## config.mk

```make
export PLATFORM = ihp-sg13g2
export DESIGN_NAME = cdr_dlf_lock
export DESIGN_NICKNAME = d
export VERILOG_FILES = /design/src/rtl/cdr_pkg.sv /design/src/rtl/cdr_lock_det.sv /design/src/rtl/cdr_dlf_lock.sv
export SDC_FILE = /design/constraint.sdc
export NUM_CORES = 1
export LEC_CHECK = 0
export BUFFER_PORTS_ARGS = -buffer_cell sg13g2_buf_4
export CAP_MARGIN = 10
export CORE_UTILIZATION = 55
export DETAILED_ROUTE_END_ITERATION = 7
export PLACE_DENSITY = 0.76
export SLEW_MARGIN = 20
export SYNTH_ARGS = -nofsm -noshare
export SYNTH_HDL_FRONTEND = slang
export SYNTH_HIERARCHICAL = 1
export SYNTH_SLANG_ARGS = --single-unit
```

## constraint.sdc

```tcl
create_clock -name clk -period 1.65 [get_ports clk]
set_clock_uncertainty 0.05 [all_clocks]
set_input_delay 0.165 -clock clk [delete_from_list [all_inputs] [get_ports clk]]
set_output_delay 0.165 -clock clk [all_outputs]
set_load 0.005 [all_outputs]
```

## src/rtl/cdr_pkg.sv

```systemverilog
// Shared types and helpers for the RX CDR loop filter and lock detector.
package cdr_pkg;

    // Default widths of the PI code and of the fraction below it.
    localparam int CDR_CODE_W = 11;
    localparam int CDR_FRAC_W = 8;

    // Bang-bang phase detector vote.
    typedef enum logic [1:0] {
        PD_NONE  = 2'd0,
        PD_EARLY = 2'd1,
        PD_LATE  = 2'd2
    } pd_e;

    // Classify an up/dn pair; coincident votes cancel.
    function automatic pd_e pd_decode(input logic up, input logic dn);
        pd_e res;
        case ({up, dn})
            2'b10:   res = PD_EARLY;
            2'b01:   res = PD_LATE;
            default: res = PD_NONE;
        endcase
        return res;
    endfunction

    // Signed vote: +1 early, -1 late, 0 otherwise.
    function automatic logic signed [1:0] pd_vote(input logic up, input logic dn);
        logic signed [1:0] v;
        case (pd_decode(up, dn))
            PD_EARLY: v = 2'sb01;
            PD_LATE:  v = 2'sb11;
            default:  v = 2'sb00;
        endcase
        return v;
    endfunction

    // Clamp a signed value symmetrically to +/-lim.
    function automatic logic signed [31:0] sat_signed(input logic signed [31:0] val,
                                                       input logic signed [31:0] lim);
        logic signed [31:0] res;
        if (val > lim) begin
            res = lim;
        end else if (val < -lim) begin
            res = -lim;
        end else begin
            res = val;
        end
        return res;
    endfunction

endpackage

```

## src/rtl/cdr_lock_det.sv

```systemverilog
// Windowed vote-balance lock detector with hysteresis.
module cdr_lock_det
    import cdr_pkg::*;
#(
    parameter int WIN_LEN      = 64,
    parameter int LOCK_THR     = 4,
    parameter int UNLOCK_THR   = 16,
    parameter int LOCK_WINDOWS = 4
) (
    input  logic              clk,
    input  logic              rst,
    input  logic              en,
    input  logic signed [1:0] pd,
    output logic              locked,
    output logic              win_done
);

    localparam int CNT_W  = (WIN_LEN > 1) ? $clog2(WIN_LEN) : 1;
    localparam int SUM_W  = $clog2(WIN_LEN) + 2;
    localparam int GOOD_W = (LOCK_WINDOWS > 0) ? $clog2(LOCK_WINDOWS + 1) : 1;

    logic [CNT_W-1:0]         cnt_r;
    logic signed [SUM_W-1:0]  sum_r;
    logic [GOOD_W-1:0]        good_cnt_r;
    logic                     locked_r;

    logic                     last_s;
    logic signed [SUM_W-1:0]  pd_ext_s;
    logic signed [SUM_W-1:0]  sum_incl_s;
    logic [SUM_W-1:0]         mag_s;
    logic [GOOD_W-1:0]        good_next_s;
    logic                     locked_next_s;

    assign last_s     = (cnt_r == CNT_W'(WIN_LEN - 1));
    assign pd_ext_s   = {{(SUM_W - 2){pd[1]}}, pd};
    assign sum_incl_s = sum_r + pd_ext_s;
    assign mag_s      = sum_incl_s[SUM_W-1] ? -sum_incl_s : sum_incl_s;

    // Window verdict: update good-window count and lock state with hysteresis.
    always_comb begin
        good_next_s   = good_cnt_r;
        locked_next_s = locked_r;
        if (int'(mag_s) <= LOCK_THR) begin
            if (good_cnt_r < GOOD_W'(LOCK_WINDOWS)) begin
                good_next_s = good_cnt_r + GOOD_W'(1);
            end else begin
                good_next_s = good_cnt_r;
            end
        end else begin
            good_next_s = '0;
        end
        if (locked_r) begin
            if (int'(mag_s) > UNLOCK_THR) begin
                locked_next_s = 1'b0;
            end else begin
                locked_next_s = 1'b1;
            end
        end else begin
            if (good_next_s == GOOD_W'(LOCK_WINDOWS)) begin
                locked_next_s = 1'b1;
            end else begin
                locked_next_s = 1'b0;
            end
        end
    end

    // Window counter, vote accumulator and lock state; all hold when disabled.
    always_ff @(posedge clk) begin
        if (rst) begin
            cnt_r      <= '0;
            sum_r      <= '0;
            good_cnt_r <= '0;
            locked_r   <= 1'b0;
        end else if (en) begin
            if (last_s) begin
                cnt_r      <= '0;
                sum_r      <= '0;
                good_cnt_r <= good_next_s;
                locked_r   <= locked_next_s;
            end else begin
                cnt_r <= cnt_r + CNT_W'(1);
                sum_r <= sum_incl_s;
            end
        end
    end

    assign locked   = locked_r;
    assign win_done = !rst && en && last_s;

endmodule

```

## src/rtl/cdr_dlf_lock.sv

```systemverilog
// Second-order bang-bang CDR loop filter (proportional + saturating
// frequency integrator) driving the PI code, plus lock detection.
module cdr_dlf_lock
    import cdr_pkg::*;
#(
    parameter int CODE_W       = CDR_CODE_W,
    parameter int FRAC_W       = CDR_FRAC_W,
    parameter int FREQ_W       = 16,
    parameter int KP           = 4,
    parameter int KI           = 1,
    parameter int WRAP         = 1,
    parameter int CODE_INIT    = 0,
    parameter int WIN_LEN      = 64,
    parameter int LOCK_THR     = 4,
    parameter int UNLOCK_THR   = 16,
    parameter int LOCK_WINDOWS = 4
) (
    input  logic                     clk,
    input  logic                     rst,
    input  logic                     up,
    input  logic                     dn,
    input  logic                     freeze,
    output logic [CODE_W-1:0]        code,
    output logic signed [FREQ_W-1:0] freq_int,
    output logic                     locked,
    output logic                     win_done
);

    localparam int PH_W     = CODE_W + FRAC_W;
    localparam int EXT_W    = PH_W + 2;
    localparam int FREQ_LIM = (2 ** (FREQ_W - 1)) - 1;
    localparam logic signed [EXT_W-1:0] KP_STEP   = EXT_W'(KP * (2 ** FRAC_W));
    localparam logic signed [EXT_W-1:0] PHASE_MAX = $signed({2'b00, {PH_W{1'b1}}});

    logic [PH_W-1:0]          phase_acc_r;
    logic signed [FREQ_W-1:0] freq_int_r;

    logic signed [1:0]        pd_s;
    logic                     en_s;
    logic signed [EXT_W-1:0]  prop_s;
    logic signed [EXT_W-1:0]  freq_ext_s;
    logic signed [EXT_W-1:0]  sum_s;
    logic [PH_W-1:0]          phase_next_s;
    logic signed [31:0]       freq_sum_s;
    logic signed [31:0]       freq_sat_s;

    assign pd_s = pd_vote(up, dn);
    assign en_s = !freeze;

    // Next phase: proportional kick plus the current integrator, then wrap or clamp.
    always_comb begin
        case (pd_s)
            2'sb01:  prop_s = KP_STEP;
            2'sb11:  prop_s = -KP_STEP;
            default: prop_s = '0;
        endcase
        freq_ext_s = EXT_W'(freq_int_r);
        sum_s      = $signed({2'b00, phase_acc_r}) + prop_s + freq_ext_s;
        if (WRAP != 0) begin
            phase_next_s = sum_s[PH_W-1:0];
        end else if (sum_s[EXT_W-1]) begin
            phase_next_s = '0;
        end else if (sum_s > PHASE_MAX) begin
            phase_next_s = '1;
        end else begin
            phase_next_s = sum_s[PH_W-1:0];
        end
    end

    // Next integrator value, saturated symmetrically.
    always_comb begin
        case (pd_s)
            2'sb01:  freq_sum_s = 32'(freq_int_r) + KI;
            2'sb11:  freq_sum_s = 32'(freq_int_r) - KI;
            default: freq_sum_s = 32'(freq_int_r);
        endcase
        freq_sat_s = sat_signed(freq_sum_s, FREQ_LIM);
    end

    // Loop-filter state; freeze holds everything.
    always_ff @(posedge clk) begin
        if (rst) begin
            phase_acc_r <= {CODE_W'(CODE_INIT), {FRAC_W{1'b0}}};
            freq_int_r  <= '0;
        end else if (en_s) begin
            phase_acc_r <= phase_next_s;
            freq_int_r  <= FREQ_W'(freq_sat_s);
        end
    end

    assign code     = phase_acc_r[PH_W-1:FRAC_W];
    assign freq_int = freq_int_r;

    cdr_lock_det #(
        .WIN_LEN      (WIN_LEN),
        .LOCK_THR     (LOCK_THR),
        .UNLOCK_THR   (UNLOCK_THR),
        .LOCK_WINDOWS (LOCK_WINDOWS)
    ) u_lock_det (
        .clk      (clk),
        .rst      (rst),
        .en       (en_s),
        .pd       (pd_s),
        .locked   (locked),
        .win_done (win_done)
    );

endmodule
```

## Word-level counts from Yosys, hierarchy flattened

Index checks and enable logic that the tools add are counted.

- Word-level logic and storage cells: 47
- Bits in registers: 53
- Bits of input ports: 5

- Muxes and demuxes: 14
- Equal/unequal tests: 8
- Bitwise operators: 1
- Reductions and logical operators: 5
- Add/sub/neg operators: 8
- $lt $le $gt $ge: 5

Operator list:

| operator | count |
|---|---|
| $pmux W32 S2 | 1 |
| $pmux W19 S2 | 1 |
| $gt A32 B16 Y1 const B | 1 |
| $lt A32 B16 Y1 const B | 1 |
| $mux W16 | 2 |
| $add A19 B16 Y19 | 1 |
| $add A19 B19 Y19 | 1 |
| $add A16 B2 Y17 const B | 1 |
| $sub A16 B2 Y17 const B | 1 |
| $mux W8 | 2 |
| $add A8 B2 Y8 | 1 |
| $gt A8 B5 Y1 const B | 1 |
| $le A8 B3 Y1 const B | 1 |
| $neg A8 Y8 | 1 |
| $pmux W2 S2 | 2 |
| $add A6 B1 Y6 const B | 1 |
| $eq A2 B1 Y1 const B | 3 |
| $eq A2 B2 Y1 const B | 3 |
| $eq A6 B6 Y1 const B | 1 |
| $mux W3 | 2 |
| $mux W6 | 1 |
| $add A3 B1 Y3 const B | 1 |
| $eq A3 B3 Y1 const B | 1 |
| $lt A3 B3 Y1 const B | 1 |
| other kinds (5) | 9 |

## Longest topological paths before layout

Gate-level depths: netlist of the first run.

- Depth after elaboration: 12
- Mapped depth: 13
- Gate-level depth less buffers: 10

## Modules after synthesis

The synthesis of the first run kept the hierarchy.

Modules (own cells, without submodules):

| module | area an instance (um^2) | cells an instance | instances |
|---|---|---|---|
| cdr_dlf_lock | 7463.6 | 607 | 1 |
| cdr_lock_det | 2293.0 | 162 | 1 |

## Least setup slack after synthesis of the first run

OpenSTA, ideal clock, no wires.

- Path kind: in2reg
- From: input up
- To: register u_lock_det.good_cnt_r[1]
- Setup time: 126 ps
- Stages on the path: 13
- Data required time: 1474 ps
- Data arrival time: 1638 ps
- Slack: -164 ps
- Cells stage by stage: nand2b_1 -> buf_2 -> inv_4 -> buf_2 -> buf_2 -> buf_2 -> nor2b_2 -> and3_1 -> a22oi_1 -> xnor2_1 -> mux2_2 -> o21ai_1 -> a21oi_1

- Longest elaborated chain between the ends: 9
- Elaborated cells on any way between the ends: 11
- Those cells by class: add/sub (2); order compare (1); eq/ne (4); mux (4)

Ends and longest elaborated chain:

| item | RTL line | text |
|---|---|---|
| start, declared | cdr_dlf_lock.sv:20 | `input logic up,` |
| $eq A2 B1 Y1 or $eq A2 B2 Y1 (tied branches) | cdr_pkg.sv:18 | `case ({up, dn})` |
| $pmux W2 S2 (*) | cdr_pkg.sv:18 |  |
| $eq A2 B2 Y1 or $eq A2 B1 Y1 (tied branches) | cdr_pkg.sv:29 | `case (pd_decode(up, dn))` |
| $pmux W2 S2 (*) | cdr_pkg.sv:29 |  |
| net pd_s[1] | cdr_dlf_lock.sv:38 | `logic signed [1:0] pd_s;` |
| $add A8 B2 Y8 (*) | cdr_lock_det.sv:36 | `assign sum_incl_s = sum_r + pd_ext_s;` |
| $neg A8 Y8 | cdr_lock_det.sv:37 | `assign mag_s = sum_incl_s[SUM_W-1] ? -sum_incl_s : sum_incl_s;` |
| $mux W8 (*) | cdr_lock_det.sv:37 |  |
| $le A8 B3 Y1 (*) | cdr_lock_det.sv:43 | `if (int'(mag_s) <= LOCK_THR) begin` |
| $mux W3 (*) | cdr_lock_det.sv:43 |  |
| end signal, assigned | cdr_lock_det.sv:78 | `good_cnt_r <= good_next_s;` |
| end, declared | cdr_lock_det.sv:24 | `logic [GOOD_W-1:0] good_cnt_r;` |

The timed path passes the listed nets; every way through them passes the cells marked *.
A chain may end at the register's enable or synchronous reset.

## Worst setup path after layout of the first run

- From: register freq_int_r[1], in the netlist freq_int[1]
- To: register freq_int_r[14], in the netlist freq_int[14]

- Longest elaborated chain between the ends: 5
- Elaborated cells on any way between the ends: 7
- Those cells by class: add/sub (2); order compare (2); mux (3)

Ends and longest elaborated chain:

| item | RTL line | text |
|---|---|---|
| start, declared | cdr_dlf_lock.sv:36 | `logic signed [FREQ_W-1:0] freq_int_r;` |
| start signal, assigned | cdr_dlf_lock.sv:87 | `freq_int_r <= FREQ_W'(freq_sat_s);` |
| $sub A16 B2 Y17 or $add A16 B2 Y17 (tied branches) | cdr_dlf_lock.sv:74, cdr_dlf_lock.sv:73 |  |
| $pmux W32 S2 (*) | cdr_dlf_lock.sv:72 | `case (pd_s)` |
| $lt A32 B16 Y1 | cdr_pkg.sv:43 | `end else if (val < -lim) begin` |
| $mux W16 | cdr_pkg.sv:43 |  |
| $mux W16 (*) | cdr_pkg.sv:41 | `if (val > lim) begin` |

Every way passes the cells marked *; elsewhere a longest branch is shown, timed or not.

==> reports/qor.yml, run 1 <==
timing:
  max_freq_mhz: 518
  max_slew_margin: 0.872
  period_minus_slack_ns: 1.93
  post-route-period-util: 1.17
  hold_viol: 0
  setup_violations: 25
  setup_ws_ns: -0.280
  drv_fanout: 0
  rsz0062_at_grt: "true"
  worstMarginPinSlew_ns: 0.322
  drv_slew: 0
synthesis:
  synthTopCellsByCount: "nor2_1, o21ai_1, dfrbpq_1, nand2_1, a21oi_1"
  synth.area.top_cells: "dfrbpq_1, nor2_1, o21ai_1, xnor2_1, a21oi_1"
  synth_area_um2: 9760
  synth-seq-cells: 53
  avgSynthCellArea_um2: 12.7
  yosysTopAreaCellShare: 0.266
  yosysWarnings: 4
  synth_top_area_cell: "dfrbpq_1"
  synth_cells: 769
  synth_most_common_cell: "nor2_1"
  ys_seq_area_frac: 0.266
  ys_types: 40
  synth-main-ff-cell: "dfrbpq_1"
worst_setup_path:
  crit_path_frequent_cell: "nor3_2"
  rr_startpoint: "freq_int[1]$_SDFFE_PP0N_"
  rrSetupSlack_ns: -0.28
  critPathRequiredTime_ns: 1.72
  arrival_ns: 2.00
  reg2reg_to: "freq_int[14]$_SDFFE_PP0N_"
  r2r_cells: 11
  crit_path_max_fanout: 3
  start_kind: "flip-flop"
  worst-setup-path-type: "reg -> reg"
  endpoint_kind: "flip-flop"
  worst-path-buf-inv: 2
  worstPathCellList: "nor3_2 -> nand3_1 -> buf_1 -> a221oi_1 -> a22oi_1 -> nand3b_1 -> nor4_2 -> a21oi_2 -> o21ai_1 -> buf_2 -> nor3_2"
  cpMaxStageDelayCell: "a221oi_1"
  path_delay_family: "compound AO/OA/AOI/OAI gates"
  max_stage_delay_ns: 0.23
floorplan:
  die_area_um2: 28300
  io_pins: 34
  fp.coreArea_um2: 17000
  initial_utilization: 0.573
  nWellTaps: 0
  fp.dieH_um: 168
  rows: 34
  die_w_um: 168
cts:
  ctsLongestPathBuffers: 2
  cts_hold_buf: 0
  clk_pin_slew_ns: 0.06
  clockRootBuffer: "buf_4"
  clk_latency_ns: 0.25
  cts_buffers: 9
  cts_tree: "built"
  clkSinkCount: 53
  htreeDepth: 3
placement:
  io_buffers: 33
  gp_congestion: 0.508
  dp_hpwl_um: 17300
routing:
  ant_nets: 0
  first_pass_iters: 4
  routed_wl_um: 22000
  wl_metal4_um: 1700
  drc: 0
  via_per_inst: 6.17
  metal3WireLength_um: 9440
  routed.top_layer: "Metal5"
  post_drt_wl_per_cell_um: 21.4
  wl_metal2_um: 10900
  vias: 6351
  drt_iter0_drc: 448
cells_and_area:
  area_delta_synth_final_pct: 23.4
  fin_util: 0.707
  drive_gt1_frac: 0.135
  n_antenna_cell: 0
  nNetsFinal: 1030
grt:
  grt_pass1_wl_um: 36100
  gr-usage-all-layers: 0.107
  grt_max_degree: 9
  antenna_found_initial: 0
  grt.overflow.total: 0
  grt_pass1_vias: 5994
worst_hold_path:
  min_to: "freq_int[15]$_SDFFE_PP0N_"
  hold_depth: 3
  hold_class: "in -> reg"
  hp-start: "freeze"
job:
  max_cap_violations: 0
pwr:
  power_density_nw_per_um2: 306
  finalPower_w: 0.00368
  power.leakage_nw: 375
  vdd_drop_max_mv: 4.43
run_status:
  violations: "setup timing"
  status: "complete, but fails checks"
-- metal layers --
layer,track usage,up-vias
Metal1,-,3163
Metal2,0.275,2865
Metal3,0.161,321
Metal4,0.00403,2
Metal5,0,-
-- registers in the layout (all words and copies together), names as in the netlist --
name / flops
phase_acc_r: 19
freq_int: 16
u_lock_det/sum_r: 8
u_lock_det/cnt_r: 6
u_lock_det/good_cnt_r: 3
u_lock_det/locked: 1
-- power by group --
part | switching [W] | internal (W) | total, W
clock | 0.000325 | 0.000235 | 0.000560
combinational | 0.000652 | 0.000549 | 0.00120
sequential | 0.0000697 | 0.00185 | 0.00192
-- stage by stage --
stage | hold WS, ns | TNS, ns | std cells | setup WS, ns | area, um2
2_1_floorplan | 0.246 | -0.578 | 820 | -0.0477 | 10200
3_3_place_gp | 0.257 | -3.92 | 992 | -0.221 | 11600
3_5_place_dp | 0.260 | -5.30 | 992 | -0.281 | 11600
4_1_cts | 0.0848 | -3.77 | 1022 | -0.216 | 11900
5_1_grt | 0.0756 | -8.48 | 1030 | -0.426 | 12000
6_report | 0.0955 | -5.11 | 1030 | -0.280 | 12000
-- worst max path at each step --
stage | cells past startpoint | slack (ns) | end | startpoint
5_1_grt | 12 | -0.43 | freq_int[14]$_SDFFE_PP0N_ | freq_int[1]$_SDFFE_PP0N_
4_1_cts | 11 | -0.22 | freq_int[14]$_SDFFE_PP0N_ | freq_int[1]$_SDFFE_PP0N_
3_3_place_gp | 13 | -0.22 | freq_int[6]$_SDFFE_PP0N_ | up
6_report | 11 | -0.28 | freq_int[14]$_SDFFE_PP0N_ | freq_int[1]$_SDFFE_PP0N_
2_1_floorplan | 12 | -0.05 | freq_int[14]$_SDFFE_PP0N_ | freq_int[1]$_SDFFE_PP0N_
3_5_place_dp | 13 | -0.28 | freq_int[3]$_SDFFE_PP0N_ | up
-- area by class of cell --
cell class	instances	area [um2]
clock buffers	13	160
clock inverters	3	16.3
fillers	859	4990
inverters	22	132
multi-input cells	613	6320
flip-flops and latches	53	2610
tie cells	53	385
repair buffers	273	2420
-- cells in the final DEF, fill, tap and decap left out, types with 2 or more instances in the layout --
master,count
nand2b_1,18
nor3_2,11
and3_1,11
a21oi_1,37
inv_2,4
nand3b_1,4
nor2b_1,8
buf_2,27
nor2_1,107
xor2_1,18
xnor2_1,36
and4_1,6
nand4_1,10
or2_1,14
buf_1,205
and2_1,22
nor3_1,18
or3_1,9
o21ai_1,71
nor2b_2,4
nand2_1,52
or4_1,5
inv_1,20
a21oi_2,8
buf_8,7
a21o_1,12
nor4_2,5
nand2_2,3
dfrbpq_2,7
tiehi,53
nor4_1,7
a221oi_1,13
dfrbpq_1,46
mux2_2,3
mux2_1,15
buf_4,47
nor2_2,10
a22oi_1,32
and3_2,2
nand3_1,42
-- tightest hold or removal path, cell delays in order --
cell     delay, ns
buf_4         0.08
a21oi_1       0.08
nor2_1        0.03
-- logic make-up (layout without fill, tap and decap cells) --
family	Yosys count	after routing	share of synthesized area
DFF	53	53	0.266
muxes	18	18	0.0340
buffers and inverters	101	311	0.0980
xor gates and xnor gates	54	54	0.0803
other	2	53	0.00149
AOI/OAI and AO/OA	173	173	0.180
and+or+nand+nor	368	368	0.341
-- timing repair --
item                       CTS  global route
setup endpoints to repair   22            31
pin swaps                   34            42
setup buffers               14            16
gates resized for setup     16            21
Note: power is estimated with default switching activity, not from simulation.
==> run 2: changes to the inputs <==
--- a/config.mk
+++ b/config.mk
@@ -9,7 +9,7 @@
 export CAP_MARGIN = 10
 export CORE_UTILIZATION = 55
 export DETAILED_ROUTE_END_ITERATION = 7
-export PLACE_DENSITY = 0.76
+export PLACE_DENSITY = 0.73
 export SLEW_MARGIN = 20
 export SYNTH_ARGS = -nofsm -noshare
 export SYNTH_HDL_FRONTEND = slang
==> constraint.sdc (replaced) <==
create_clock -name clk -period 2.26 [get_ports clk]
set_clock_uncertainty 0.05 [all_clocks]
set_input_delay 0.226 -clock clk [delete_from_list [all_inputs] [get_ports clk]]
set_output_delay 0.226 -clock clk [all_outputs]
set_load 0.005 [all_outputs]
==> run 2 against run 1 <==
Effect of this change: combinational power is 39% lower; sequential share of layout area is 3.0 points higher; setup slack better by 0.44 ns; critical path type unchanged; non-clock buffer count is 165 lower; largest power group unchanged; the flow now finishes without violations; critical path depth stayed put; first-iteration DRC count is 28% lower; count of clock-buffer cells in the layout is 4 lower; core utilization is 9.0 points lower; cell count is 16% lower; register-to-register slack better by 0.44 ns; global-route usage is 1.1 points lower; design area is 13% lower.
==> reports/qor.yml, run 2 (synthesis gave the netlist of run 1 again) <==
worst_setup_path:
  worst-setup-path-type: "reg -> reg"
  arrival_ns: 2.18
  critPathRequiredTime_ns: 2.34
  cpMaxStageDelayCell: "dfrbpq_1"
  crit_path_max_fanout: 8
  worstPathCellList: "nand4_1 -> o21ai_1 -> a22oi_1 -> buf_8 -> nor4_1 -> a221oi_1 -> nor4_2 -> a21oi_2 -> o21ai_1 -> buf_2 -> nor3_2"
  worstSetupPathDepth: 11
  crit_path_frequent_cell: "o21ai_1"
  path_delay_family: "compound AO/OA/AOI/OAI gates"
  worst-path-buf-inv: 2
  start_kind: "flip-flop"
  r2r_cells: 11
  max_stage_delay_ns: 0.28
  endpoint_kind: "flip-flop"
grt:
  metal3_usage: 0.141
  gr-usage-all-layers: 0.0951
  antenna_found_initial: 0
  grt_pass1_wl_um: 32400
  grtUsagemetal4: 0.00338
  busiest_layer: "Metal2"
  use_metal2: 0.250
  grt_pass1_vias: 5228
  grt_max_degree: 9
  grt.overflow.total: 0
worst_hold_path:
  hold_class: "in -> reg"
  hold_depth: 2
timing:
  setup_violations: 0
  worstMarginPinSlew_ns: 0.376
  max_slew_margin: 0.850
  post-route-period-util: 0.929
  fin_tns_setup_ns: 0
  max_freq_mhz: 476
  rsz0062_at_grt: "false"
  drv_slew: 0
  hold_viol: 0
  drv_fanout: 0
  period_minus_slack_ns: 2.10
routing:
  ant_nets: 0
  vias: 5507
  via_per_inst: 6.40
  first_pass_iters: 5
  drc: 0
  post_drt_wl_per_cell_um: 22.8
  routed_wl_um: 19700
  drt_iter0_drc: 322
cells_and_area:
  top_register: "phase_acc_r"
  final_common_cell: "nor2_1"
  fin_util: 0.618
  drive_gt1_frac: 0.0883
  area_delta_synth_final_pct: 7.75
  layout_common_cells: "nor2_1, o21ai_1, buf_1"
  largest_register_ffs: 19
  nNetsFinal: 865
  n_antenna_cell: 0
cts:
  clk_pin_slew_ns: 0.06
  cts_buffers: 9
  htreeDepth: 3
  cts_tree: "built"
  cts_hold_buf: 0
  clk_latency_ns: 0.24
  clkSinkCount: 53
  ctsLongestPathBuffers: 2
  clockRootBuffer: "buf_4"
placement:
  gp_congestion: 0.493
  dp_hpwl_um: 15400
  io_buffers: 33
floorplan:
  nWellTaps: 0
  die_area_um2: 28300
  fp.coreArea_um2: 17000
  rows: 34
  initial_utilization: 0.573
  die_w_um: 168
  fp.dieH_um: 168
  io_pins: 34
job:
  max_cap_violations: 0
run_status:
  status: "complete, no violations"
pwr:
  vdd_drop_max_mv: 5.62
  power_density_nw_per_um2: 240
  power.leakage_nw: 444
## run 2: cell count changes in the layout (fill, tap and decap cells not counted), sizes merged
cell,previous run,this run
buf,286,117
## run 2: cell type report
type | instances | area, um2
sequential | 53 | 2600
multi-input combinational | 613 | 6200
fill | 969 | 6510
timing repair buffer | 108 | 1060
clock inverter | 3 | 16.3
tie | 53 | 385
clock buffer | 9 | 131
inverter | 22 | 131
## run 2: path summary, 6_finish.rpt
| check | start | end | slack [ns] |
|---|---|---|---|
| hold / removal | rst | phase_acc_r[10]$_SDFFE_PP0N_ | 0.11 |
| setup / recovery | freq_int[7]$_SDFFE_PP0N_ | freq_int[5]$_SDFFE_PP0N_ | 0.16 |
| setup reg to reg | freq_int[7]$_SDFFE_PP0N_ | freq_int[5]$_SDFFE_PP0N_ | 0.16 |
| hold reg to reg | u_lock_det/locked$_SDFFE_PP0P_ | u_lock_det/locked$_SDFFE_PP0P_ | 0.28 |
## run 2: metrics by stage
stage / area [um2] / hold WS (ns) / setup WS (ns) / instances / total power (W)
detailed placement: 10300 / 0.265 / 0.0812 / 847 / 0.00214
finish: 10500 / 0.106 / 0.161 / 861 / 0.00253
floorplan: 10100 / 0.246 / 0.385 / 820 / 0.00198
global placement: 10300 / 0.259 / 0.152 / 847 / 0.00211
CTS: 10500 / 0.0947 / 0.112 / 859 / 0.00252
global route: 10500 / 0.0814 / 0.0311 / 861 / 0.00267
## run 2: worst register-to-register path, stage by stage (launching register included)
cell,delay [ns]
dfrbpq_1,0.28
nand4_1,0.21
o21ai_1,0.17
a22oi_1,0.14
buf_8,0.12
nor4_1,0.17
a221oi_1,0.11
nor4_2,0.22
a21oi_2,0.11
o21ai_1,0.15
buf_2,0.19
nor3_2,0.06
## run 2: routing by layer
layer / wire [um] / vias to the layer above
Metal3: 8320 / 228
Metal2: 10100 / 2465
Metal4: 1200 / 4
Metal5: 31 / -
Metal1: - / 2810
## run 2: power by group
| part | switching, W | total [W] | internal, W |
|---|---|---|---|
| sequential | 0.0000586 | 0.00141 | 0.00135 |
| combinational | 0.000416 | 0.000729 | 0.000313 |
| clock | 0.000237 | 0.000389 | 0.000152 |
| total | 0.000712 | 0.00253 | 0.00181 |
## run 2: repair_timing
item / in CTS / in global routing
setup endpoints to repair: 0 / 10
setup buffers: 0 / 2
gates resized for setup: 0 / 2
